## config.mk

```make
export PLATFORM = asap7
export DESIGN_NAME = flag_cond_unit
export DESIGN_NICKNAME = d
export VERILOG_FILES = /design/src/rtl/flag_cond_unit.sv
export SDC_FILE = /design/constraint.sdc
export NUM_CORES = 1
export LEC_CHECK = 0
export ABC_CLOCK_PERIOD_IN_PS = 240
export BUFFER_PORTS_ARGS = -buffer_cell BUFx2_ASAP7_75t_R
export CAP_MARGIN = 0
export CORE_MARGIN = 1
export CORE_UTILIZATION = 50
export CORNER = BC
export CTS_CLUSTER_DIAMETER = 40
export DETAILED_ROUTE_END_ITERATION = 16
export PLACE_DENSITY_LB_ADDON = 0.25
export SLEW_MARGIN = 15
export SYNTH_ARGS = -nofsm -noshare
export SYNTH_HDL_FRONTEND = slang
export SYNTH_SLANG_ARGS = --single-unit
```

## constraint.sdc

```tcl
# times in ps, capacitances in fF
create_clock -name clk -period 240 [get_ports clk]
set_input_delay 48 -clock clk [delete_from_list [all_inputs] [get_ports clk]]
set_output_delay 48 -clock clk [all_outputs]
set_load 5 [all_outputs]
```

## src/rtl/flag_cond_unit.sv

```systemverilog
// -----------------------------------------------------------------------------
// flag_cond_unit
//   Consumer end of the ALU flag interface. Captures NZCV from flag-setting EX
//   instructions into an architectural register, resolves B / B.cond / CBZ in
//   the ID stage (forwarding EX flags when a flag-setter sits directly ahead),
//   issues a registered one-cycle redirect and squashes the single shadow
//   instruction fetched behind a taken branch.
//
// Ports:
//   clk            pipeline clock, rising edge
//   reset          asynchronous, active-high
//   alu_negative   EX-stage ALU N flag
//   alu_zero       EX-stage ALU Z flag
//   alu_overflow   EX-stage ALU V flag
//   alu_carry_out  EX-stage ALU C flag
//   ex_valid       EX holds a live instruction
//   ex_set_flags   EX instruction writes NZCV
//   id_valid       ID holds a live instruction
//   id_br_type     00 none, 01 B, 10 B.cond, 11 CBZ
//   id_cond        ARM condition code for B.cond
//   id_rt_zero     forwarded Rt==0 for CBZ
//   flags_q        architectural flags {N,Z,C,V}
//   br_taken       registered redirect to fetch, one-cycle pulse
//   squash         current ID instruction is a shadow and must be flushed
//   taken_cnt      saturating count of taken branches
// -----------------------------------------------------------------------------
module flag_cond_unit #(
  parameter int CNT_W = 16
) (
  input  logic             clk,
  input  logic             reset,
  input  logic             alu_negative,
  input  logic             alu_zero,
  input  logic             alu_overflow,
  input  logic             alu_carry_out,
  input  logic             ex_valid,
  input  logic             ex_set_flags,
  input  logic             id_valid,
  input  logic [1:0]       id_br_type,
  input  logic [3:0]       id_cond,
  input  logic             id_rt_zero,
  output logic [3:0]       flags_q,
  output logic             br_taken,
  output logic             squash,
  output logic [CNT_W-1:0] taken_cnt
);

  typedef enum logic {
    ST_RUN    = 1'b0,
    ST_SHADOW = 1'b1
  } state_t;

  localparam logic [1:0] BR_NONE = 2'b00;
  localparam logic [1:0] BR_B    = 2'b01;
  localparam logic [1:0] BR_COND = 2'b10;
  localparam logic [1:0] BR_CBZ  = 2'b11;

  localparam logic [CNT_W-1:0] CNT_ONE = {{(CNT_W-1){1'b0}}, 1'b1};
  localparam logic [CNT_W-1:0] CNT_MAX = {CNT_W{1'b1}};

  state_t           state_q, state_d;
  logic             br_taken_q, br_taken_d;
  logic             squash_ex_q;
  logic [3:0]       flags_d;
  logic [CNT_W-1:0] cnt_q, cnt_d;

  logic       ex_flag_wr;
  logic [3:0] ex_flags;
  logic [3:0] eff_flags;
  logic       f_n, f_z, f_c, f_v;
  logic       cond_true;
  logic       take;

  // An EX instruction only counts as a flag writer if it is not the shadow of
  // a taken branch; the same qualifier gates both capture and forwarding.
  assign ex_flag_wr = ex_valid & ex_set_flags & ~squash_ex_q;
  assign ex_flags   = {alu_negative, alu_zero, alu_carry_out, alu_overflow};
  assign eff_flags  = ex_flag_wr ? ex_flags : flags_q;
  assign flags_d    = eff_flags;

  assign f_n = eff_flags[3];
  assign f_z = eff_flags[2];
  assign f_c = eff_flags[1];
  assign f_v = eff_flags[0];

  // ARM condition code evaluation on the effective (possibly forwarded) flags
  always_comb begin
    cond_true = 1'b0;
    unique case (id_cond)
      4'b0000: cond_true = f_z;
      4'b0001: cond_true = ~f_z;
      4'b0010: cond_true = f_c;
      4'b0011: cond_true = ~f_c;
      4'b0100: cond_true = f_n;
      4'b0101: cond_true = ~f_n;
      4'b0110: cond_true = f_v;
      4'b0111: cond_true = ~f_v;
      4'b1000: cond_true = f_c & ~f_z;
      4'b1001: cond_true = ~f_c | f_z;
      4'b1010: cond_true = (f_n == f_v);
      4'b1011: cond_true = (f_n != f_v);
      4'b1100: cond_true = ~f_z & (f_n == f_v);
      4'b1101: cond_true = f_z | (f_n != f_v);
      default: cond_true = 1'b1;
    endcase
  end

  // ID branch decision; a shadow instruction can never be taken
  always_comb begin
    take = 1'b0;
    if (id_valid && !squash) begin
      unique case (id_br_type)
        BR_B:    take = 1'b1;
        BR_COND: take = cond_true;
        BR_CBZ:  take = id_rt_zero;
        BR_NONE: take = 1'b0;
        default: take = 1'b0;
      endcase
    end
  end

  // FSM: state register
  always_ff @(posedge clk or posedge reset) begin
    if (reset) begin
      state_q <= ST_RUN;
    end else begin
      state_q <= state_d;
    end
  end

  // FSM: next state. SHADOW lasts exactly one cycle whatever ID holds.
  always_comb begin
    state_d = state_q;
    unique case (state_q)
      ST_RUN:    if (take) state_d = ST_SHADOW;
      ST_SHADOW: state_d = ST_RUN;
      default:   state_d = ST_RUN;
    endcase
  end

  // FSM: outputs
  always_comb begin
    squash     = (state_q == ST_SHADOW);
    br_taken_d = take;
  end

  // Count one per redirect pulse, sticking at all-ones
  always_comb begin
    cnt_d = cnt_q;
    if (br_taken_q && (cnt_q != CNT_MAX)) begin
      cnt_d = cnt_q + CNT_ONE;
    end
  end

  // Datapath registers
  always_ff @(posedge clk or posedge reset) begin
    if (reset) begin
      flags_q     <= 4'b0000;
      br_taken_q  <= 1'b0;
      squash_ex_q <= 1'b0;
      cnt_q       <= '0;
    end else begin
      flags_q     <= flags_d;
      br_taken_q  <= br_taken_d;
      squash_ex_q <= squash;
      cnt_q       <= cnt_d;
    end
  end

  assign br_taken  = br_taken_q;
  assign taken_cnt = cnt_q;

endmodule

```

==> summary.md, run 1 <==
| Metric | Value |
|---|---|
| Crit Path Class | reg2reg |
| FP Rows | 22 |
| Unique masters post-synth | 29 |
| Vias in the first global route | 1,417 |
| Period utilization | 0.957 |
| Mean Syn Cell Area | 0.140 um^2 |
| Fin. Hold Viols | 0 |
| Layout fillers | 186 |
| R2R setup slack | 10 ps |
| CTS Buffer Depth | 2 |
| Status | completed |
| Crit path DAT | 252 ps |
| Mapped Area | 19.2 um^2 |
| Routed wire length | 344 um |
| Largest cells by area after synthesis | DFFASRHQNx1, XNOR2x2, INVx1 |
| Clk Tree Root Cell | BUFx2 |
| Yosys reg bits | 22 |
| Ant diodes | 0 |
| Wire per inst | 1.40 um |
| CTS tree | done |
| XOR/XNOR Fraction of Synth Area | 0.111 |
| CTS resizes | 0 |
| Initial DRC count | 15 |
| Max frequency | 4.35 GHz |
| DRT M2 WL | 125 um |
| Max-slew violation count | 0 |
| Core area | 36.6 um^2 |
| Ratio of cells with drive above 1 in the final layout | 0.421 |
| Die X | 8.20 um |
| Hold Startpoint | id_br_type[0] |
| Gpl congestion | 0.504 |
| Final Net Count | 219 |
| Commonest cells in the netlist | INVx1, DFFASRHQNx1, XNOR2x2 |
| Post-DP HPWL | 292 um |
| Routed via count | 1,414 |
| Num CTS Buffers | 3 |
| Worst Tran Pin Value | 131 ps |
| GR Overflow Total | 0 |
| P_leak | 13.1 nW |
| Register-to-Register Path Depth | 6 |
| Synth async-reset ratio | 1.00 |
| Top layer in use | M5 |
| Via density per instance | 5.75 |
| Residual DRC count | 0 |
| Compound-Gate Fraction of Synth Area | 0.155 |
| Crit end category | flip-flop |
| Pin count of the biggest net entering global routing | 23 |
| Most common cell in the netlist | INVx1 |
| Post-CTS Repair Setup Buffers | 0 |
| Routed M4 length | 29 um |
| Synth Flop Type | DFFASRHQNx1 |
| Sequential fraction of the synthesis area | 0.434 |
| First-pass GRT wire length | 587 um |
| Clock sinks | 22 |
| Starting Density | 0.525 |
| Setup TNS | 0 ps |
| CTS Hold Bufs | 0 |
| Period minus WS final | 230 ps |
| Pwr/cell area | 17,000 nW/um^2 |
| M3 routed WL | 166 um |
| Worst path required time | 262 ps |
| Top-Level Pins | 38 |
| Area of the die | 67.2 um^2 |
| Adder-cell share of the synthesized area | 0 |
| First-pass DRT Iterations | 2 |
| Max_slew headroom | 0.589 |
| Hold WS | 27.0 ps |
| Crit Reg-Reg Startpoint | taken_cnt[2] |
| Startpoint types | flip-flop |
| H-tree depth | 1 |
| Port Buffers | 37 |
| Hold WC Path Type | in2reg |
| Worst VDD drop | 6.32 mV |
| Die Ht | 8.20 um |
| Reg clk slew, reported paths | 27 ps |
| Main combinational cell family by area after synthesis | simple AND/OR/NAND/NOR gates |
| Worst hold endpoint | br_taken |
| Skew-Pair Late Insertion Delay | 35 ps |
| # setup viols final | 0 |
| RSZ-0062 raised after global routing | false |
| Simple-gate share of the synthesized area | 0.220 |
| Overall routing resource usage | 0.0668 |
| Worst R2R End | taken_cnt[11] |
| Mapped Cells | 137 |
| Max_cap viols | 0 |
| Area share of the leading cell type in the synthesized netlist | 0.434 |
| WHS Path Cells | 2 |
| Layout Skew | 3.11 ps |
| Yosys warnings | 1 |
| Final antenna-violating net count | 0 |
| Area Growth Syn to Fin | 29.2% |
| CP Max Fanout | 8 |
| Synth area leader | DFFASRHQNx1 |
-- where the power goes --
part           leakage (nW)  internal (W)  switching (W)  total (W)
clock                 0.283     0.0000358      0.0000409  0.0000766
sequential             2.36      0.000130      0.0000175   0.000148
combinational          10.5     0.0000887       0.000108   0.000196
total                  13.1      0.000255       0.000166   0.000421
-- layer usage --
layer | vias up | track usage
M4 | 25 | 0.0276
M2 | 761 | 0.143
M1 | 551 | -
M6 | 0 | 0
M7 | - | 0
M5 | 0 | 0.0335
M3 | 77 | 0.127
-- worst max path at each step --
stage / from / to / slack, ps / cells past startpoint
5_1_grt: taken_cnt[2] / taken_cnt[11] / 4 / 6
3_5_place_dp: taken_cnt[2] / taken_cnt[11] / 15 / 6
2_1_floorplan: taken_cnt[1] / taken_cnt[11] / 12 / 6
4_1_cts: taken_cnt[2] / taken_cnt[11] / 10 / 6
6_report: taken_cnt[2] / taken_cnt[11] / 10 / 6
3_3_place_gp: taken_cnt[2] / taken_cnt[11] / 20 / 6
-- flip-flops by register name, summed over array words and instances (netlist names) --
name,cells
taken_cnt,16
flags_q,4
br_taken,1
squash_ex_q,1
-- layout by cell type (no fill, tap or decap) --
cell         netlist  final
BUFx2              3     40
INVx1             29     29
DFFASRHQNx1       22     22
TIEHIx1            1     22
XNOR2x2           10     10
AND2x2             9      9
AO21x1             8      8
OAI21x1            6      6
BUFx3              0      6
OA211x2            5      5
NAND2x1            5      5
OR3x4              4      4
OR3x1              4      4
OR4x1              3      3
OR3x2              3      3
XNOR2x1            3      3
AOI21x1            3      3
OR5x1              2      2
OR2x2              2      2
OR2x4              2      2
NOR2x1             2      2
AND5x1             2      2
OA21x2             2      2
OR4x2              1      1
NAND3x1            1      1
AND3x1             1      1
AND4x1             1      1
AOI211x1           1      1
AO32x1             1      1
AO221x1            1      1
BUFx8              0      1
-- through the flow --
| stage | std cells | instance area, um^2 | worst slack, ps | total power, W | utilization |
|---|---|---|---|---|---|
| finish | 246 | 24.8 | 10.3 | 0.000421 | 0.678 |
| global route | 246 | 24.8 | 3.55 | 0.000435 | 0.678 |
| global placement | 242 | 24.4 | 19.7 | 0.000345 | 0.667 |
| CTS | 246 | 24.8 | 9.73 | 0.000424 | 0.678 |
| floorplan | 158 | 20.1 | 12.2 | 0.000290 | - |
| detailed placement | 242 | 24.4 | 14.9 | 0.000348 | 0.667 |
-- layout make-up --
cell class / instances / area (um^2) / area share
multi-input combinational: 82 / 9.33 / 0.376
sequential: 22 / 8.34 / 0.336
timing repair buffer: 43 / 3.22 / 0.130
tap: 44 / 1.28 / 0.0517
inverter: 29 / 1.27 / 0.0511
tie: 22 / 0.962 / 0.0388
clock buffer: 4 / 0.394 / 0.0159
-- cells by family after synthesis --
| logic type | count (synthesis) |
|---|---|
| flops | 22 |
| buf+inv | 32 |
| compound gates | 27 |
| other cells | 1 |
| simple gates | 42 |
| xor+xnor | 13 |
-- critical path: stages (launching register included) --
cell         delay [ps]
DFFASRHQNx1          52
OR5x1                41
OR5x1                41
OAI21x1              25
OR3x2                24
OR3x2                17
XNOR2x1              16
(Power assumes the default switching activity.)
==> run 2: changes to the inputs <==
--- a/config.mk
+++ b/config.mk
@@ -5,7 +5,7 @@
 export SDC_FILE = /design/constraint.sdc
 export NUM_CORES = 1
 export LEC_CHECK = 0
-export ABC_CLOCK_PERIOD_IN_PS = 240
+export ABC_CLOCK_PERIOD_IN_PS = 215
 export BUFFER_PORTS_ARGS = -buffer_cell BUFx2_ASAP7_75t_R
 export CAP_MARGIN = 0
 export CORE_MARGIN = 1
==> constraint.sdc (replaced) <==
# times in ps, capacitances in fF
create_clock -name clk -period 215 [get_ports clk]
set_input_delay 43 -clock clk [delete_from_list [all_inputs] [get_ports clk]]
set_output_delay 43 -clock clk [all_outputs]
set_load 5 [all_outputs]
==> run 2 against run 1 <==
  * Largest cell class unchanged
  * First-iteration DRC count is 6.7% higher
  * Critical path depth stayed put
  * Fmax is 5.4% higher
  * Critical path type unchanged
  * Cell count is 4.1% higher
  * Final area is 3.8% higher
  * The flow now finishes with violations (setup timing)
  * Clock power is 12% higher
  * Flip-flop and latch count stayed put
  * Non-clock buffer count is 10 higher
  * Sequential power is 9% higher
  * Clock skew is 0.26 ps lower
==> summary.md, run 2 (synthesis results as in run 1) <==
| Metric | Value |
|---|---|
| Status | finished, violations left |
| Violated checks | setup timing |
| Pin count of the biggest net entering global routing | 23 |
| Ant diodes | 0 |
| Area of the die | 67.2 um^2 |
| Critical-path top delay cell | DFFASRHQNx1 |
| Register-to-Register Path Depth | 6 |
| Hold Startpoint | id_br_type[0] |
| Clk Tree Root Cell | BUFx2 |
| RSZ-0062 raised after global routing | true |
| Crit Path Class | reg2reg |
| Most frequent cells in the layout | BUFx2, INVx1, DFFASRHQNx1, TIEHIx1, BUFx3 |
| Overall routing resource usage | 0.0673 |
| CTS Hold Bufs | 0 |
| Gpl congestion | 0.516 |
| Wire per inst | 1.36 um |
| Pre-CTS WS | -0.315 ps |
| Crit-path max cell delay | 47 ps |
| Setup TNS | -9.82 ps |
| Cell Chain, Critical Path | OR5x1 > OR5x1 > OAI21x1 > OR3x2 > OR2x2 > XNOR2x1 |
| Routed wire length | 349 um |
| H-tree depth | 1 |
| # setup viols final | 5 |
| Port Buffers | 37 |
| WHS Path Cells | 2 |
| Most common cell after layout, fill and taps aside | BUFx2 |
| Final antenna-violating net count | 0 |
| Core area | 36.6 um^2 |
| Starting Density | 0.525 |
| Num CTS Buffers | 3 |
| Clock sinks | 22 |
| Layout Skew | 2.84 ps |
| Startpoint types | flip-flop |
| CTS tree | done |
| Final setup margin | -2.93 ps |
| Worst R2R End | taken_cnt[3] |
| M3 routed WL | 165 um |
| Top layer in use | M5 |
| Initial DRC count | 16 |
| Worst VDD drop | 6.98 mV |
| DRT M2 WL | 133 um |
| Max_cap viols | 0 |
| Pwr/cell area | 18,800 nW/um^2 |
| Max-slew violation count | 0 |
| Residual DRC count | 0 |
| Crit Reg-Reg Startpoint | taken_cnt[4] |
| First-pass DRT Iterations | 2 |
| Worst path required time | 237 ps |
| Worst Tran Pin Value | 132 ps |
| Final Net Count | 229 |
| GR Overflow Total | 0 |
| Fin. Hold Viols | 0 |
| Crit end category | flip-flop |
| Skew-Pair Late Insertion Delay | 35 ps |
| Area Growth Syn to Fin | 34.0% |
| Via density per instance | 5.66 |
| Vias in the first global route | 1,441 |
| R2R setup slack | -3 ps |
| Routed via count | 1,448 |
| Max_slew headroom | 0.587 |
| Routed M4 length | 32 um |
| Most used cell, CP | OR5x1 |
| Max reg flops | 16 |
| Post-DP HPWL | 288 um |
| Period minus WS final | 218 ps |
| P_leak | 14.4 nW |
| FP Rows | 22 |
| Die Ht | 8.20 um |
| Max frequency | 4.59 GHz |
| Hold WC Path Type | in2reg |
| Ratio of cells with drive above 1 in the final layout | 0.448 |
| Crit path DAT | 240 ps |
| CTS Buffer Depth | 2 |
| First-pass GRT wire length | 599 um |
| Top-Level Pins | 38 |
| Period utilization | 1.01 |
| Die X | 8.20 um |
| Reg clk slew, reported paths | 27 ps |
| CP Max Fanout | 8 |
| Worst hold endpoint | br_taken |
==> run 2: worst max-delay path by stage <==
stage | start | endpoint | depth (start not counted)
6_report | taken_cnt[4] | taken_cnt[3] | 6
3_3_place_gp | taken_cnt[4] | taken_cnt[11] | 6
2_1_floorplan | taken_cnt[0] | taken_cnt[11] | 6
4_1_cts | taken_cnt[3] | taken_cnt[12] | 6
3_5_place_dp | taken_cnt[4] | taken_cnt[11] | 6
5_1_grt | taken_cnt[3] | taken_cnt[12] | 6
==> run 2: cell type report <==
class                   instances  area [um^2]
tie cells                      22        0.962
inverters                      29         1.27
flip-flops and latches         22         8.34
multi-input cells              82         9.39
repair buffers                 53         4.10
well taps                      44         1.28
clock buffers                   4        0.394
fillers                       187         10.8
==> run 2: worst max-delay path: cells and delay by family (launching register included) <==
kind | cells | cell delay, ps
compound gates | 1 | 25
xor+xnor | 1 | 16
flops | 1 | 47
simple gates | 4 | 116
==> run 2: power breakdown <==
group,total (W),switching (W),internal (W)
Sequential,0.000162,0.0000171,0.000145
Combinational,0.000235,0.000125,0.000110
Clock,0.0000858,0.0000459,0.0000399
Total,0.000484,0.000188,0.000296
==> run 2: stage by stage <==
step	instance area, um^2	instances	hold WS (ps)	util	total power [W]
floorplan	20.1	158	37.8	-	0.000324
global placement	24.9	248	38.9	0.682	0.000396
detailed placement	24.9	248	39.4	0.682	0.000399
CTS	25.4	253	22.6	0.695	0.000484
global route	25.7	256	21.7	0.704	0.000499
finish	25.7	256	23.3	0.704	0.000484
==> run 2: metal layers <==
metal	vias up	GRT usage
M1	572	-
M2	769	0.145
M3	80	0.133
M4	27	0.0301
M5	0	0.0232
M6	0	0
M7	-	0
==> run 2: timing repair <==
item,in CTS,in global routing
setup buffers,1,3
resized for setup,0,1
endpoints found under the hold margin,0,0
endpoints found under the setup margin,5,6
pin swaps,5,1
==> run 3: changes to the inputs <==
--- a/config.mk
+++ b/config.mk
@@ -8,8 +8,10 @@
 export ABC_CLOCK_PERIOD_IN_PS = 215
 export BUFFER_PORTS_ARGS = -buffer_cell BUFx2_ASAP7_75t_R
 export CAP_MARGIN = 0
+export CELL_PAD_IN_SITES_DETAIL_PLACEMENT = 0
+export CELL_PAD_IN_SITES_GLOBAL_PLACEMENT = 1
 export CORE_MARGIN = 1
-export CORE_UTILIZATION = 50
+export CORE_UTILIZATION = 42
 export CORNER = BC
 export CTS_CLUSTER_DIAMETER = 40
 export DETAILED_ROUTE_END_ITERATION = 16
==> run 3 against run 2 <==
  * The flow now finishes without violations
  * Total power is 2.5% lower
  * Clock power shrank 28%
  * First-iteration DRC count decreased by 44%
  * Combinational power rose by 5%
  * Core utilization fell by 11 points
  * Critical path type unchanged
==> summary.md, run 3 (synthesis results as in run 1) <==
| Metric | Value |
|---|---|
| Reg clk slew, reported paths | 24 ps |
| Final std cells w/o fill | 261 |
| Area Growth Syn to Fin | 34.3% |
| First-pass DRT Iterations | 2 |
| H-tree depth | 1 |
| Post-route cell area | 25.8 um^2 |
| Routed via count | 1,471 |
| RSZ-0062 raised after global routing | true |
| CTS resizes | 0 |
| GR Overflow Total | 0 |
| Reg area | 8.34 um^2 |
| Placed cell areas | 25.3 um^2 |
| Ant diodes | 0 |
| Overall routing resource usage | 0.0625 |
| First-pass GRT wire length | 616 um |
| Starting Density | 0.443 |
| Area occupied by multi-input gates | 9.33 um^2 |
| Residual DRC count | 0 |
| Core area | 43.4 um^2 |
| CTS tree | done |
| Clk Tree Root Cell | BUFx2 |
| Worst Tran Pin Value | 131 ps |
| Pwr/cell area | 18,300 nW/um^2 |
| Max_slew headroom | 0.592 |
| Final Net Count | 231 |
| Period minus WS final | 214 ps |
| Startpoint types | flip-flop |
| Initial DRC count | 9 |
| Die X | 8.76 um |
| CP Max Fanout | 8 |
| Skew-Pair Late Insertion Delay | 34 ps |
| Area of the die | 76.8 um^2 |
| CTS Buffer Depth | 2 |
| Pin count of the biggest net entering global routing | 23 |
| Fin. Hold Viols | 0 |
| Status | completed |
| Ratio of cells with drive above 1 in the final layout | 0.451 |
| Worst VDD drop | 3.99 mV |
| Worst path required time | 236 ps |
| Post-DP HPWL | 322 um |
| P_leak | 14.4 nW |
| Max_cap viols | 0 |
| Cells after DPL | 255 |
| Max reg flops | 16 |
| Crit end category | flip-flop |
| Pre-CTS WS | 3.56 ps |
| Max-slew violation count | 0 |
| Period utilization | 0.994 |
| Hold WC Path Type | in2reg |
| Via density per instance | 5.64 |
| Max frequency | 4.68 GHz |
| Final antenna-violating net count | 0 |
| Gpl congestion | 0.545 |
| Routed wire length | 386 um |
| Final setup margin | 1.37 ps |
| Port Buffers | 37 |
| Vias in the first global route | 1,397 |
| Num CTS Buffers | 3 |
| Wire per inst | 1.48 um |
| Final Util | 0.594 |
| # setup viols final | 0 |
| Most frequent cells in the layout | BUFx2, INVx1, DFFASRHQNx1, TIEHIx1, BUFx3 |
| Clock sinks | 22 |
| Crit Path Class | reg2reg |
| Layout fillers | 242 |
| Most common cell after layout, fill and taps aside | BUFx2 |
| Crit path DAT | 235 ps |
| Top-Level Pins | 38 |
| Layout Skew | 2.72 ps |
| Die Ht | 8.76 um |
| FP Rows | 24 |
-- run 3: area by class of cell --
type,instances,share of cell area
tap,48,0.0543
timing repair buffer,55,0.166
inverter,29,0.0492
tie,22,0.0373
multi-input combinational,82,0.362
clock buffer,3,0.00848
sequential,22,0.323
-- run 3: report_power, final --
| group | switching (W) | internal [W] |
|---|---|---|
| Combinational | 0.000129 | 0.000118 |
| Clock | 0.0000425 | 0.0000192 |
| Sequential | 0.0000172 | 0.000145 |
| Total | 0.000189 | 0.000283 |
-- run 3: final timing paths --
check | from | end | slack (ps) | cells after the start
max in group asynchronous | reset | taken_cnt[9] | 156 | 2
min | id_br_type[0] | br_taken | 26 | 2
min in group asynchronous | reset | taken_cnt[6] | 36 | 2
max | taken_cnt[2] | taken_cnt[11] | 1 | 6
min reg2reg | taken_cnt[15] | taken_cnt[15] | 39 | 1
max reg2reg | taken_cnt[2] | taken_cnt[11] | 1 | 6
-- run 3: stage by stage --
step | power [W] | TNS [ps] | hold slack (ps)
2_1_floorplan | 0.000324 | -67.0 | 37.8
6_report | 0.000471 | 0 | 25.8
4_1_cts | 0.000462 | 0 | 24.6
3_3_place_gp | 0.000399 | 0 | 39.4
5_1_grt | 0.000486 | -10.6 | 23.9
3_5_place_dp | 0.000401 | 0 | 39.5
-- run 3: what timing repair did --
| action | CTS | global route |
|---|---|---|
| setup endpoints to repair | 0 | 7 |
| setup buffers | 0 | 3 |
| hold buffers | 0 | 0 |
-- run 3: per-layer routing --
layer / global-route usage / vias to the layer above / routed length (um)
M3: 0.136 / 77 / 199
M1: - / 576 / -
M2: 0.124 / 796 / 137
M4: 0.0166 / 22 / 29
M7: 0 / - / 0
M6: 0 / 0 / 0
M5: 0.0275 / 0 / 20
-- run 3: critical path, stage by stage (launching register included) --
cell         delay [ps]
DFFASRHQNx1          46
OR5x1                38
OR5x1                37
OAI21x1              25
OR3x2                22
OR3x2                16
XNOR2x1              15
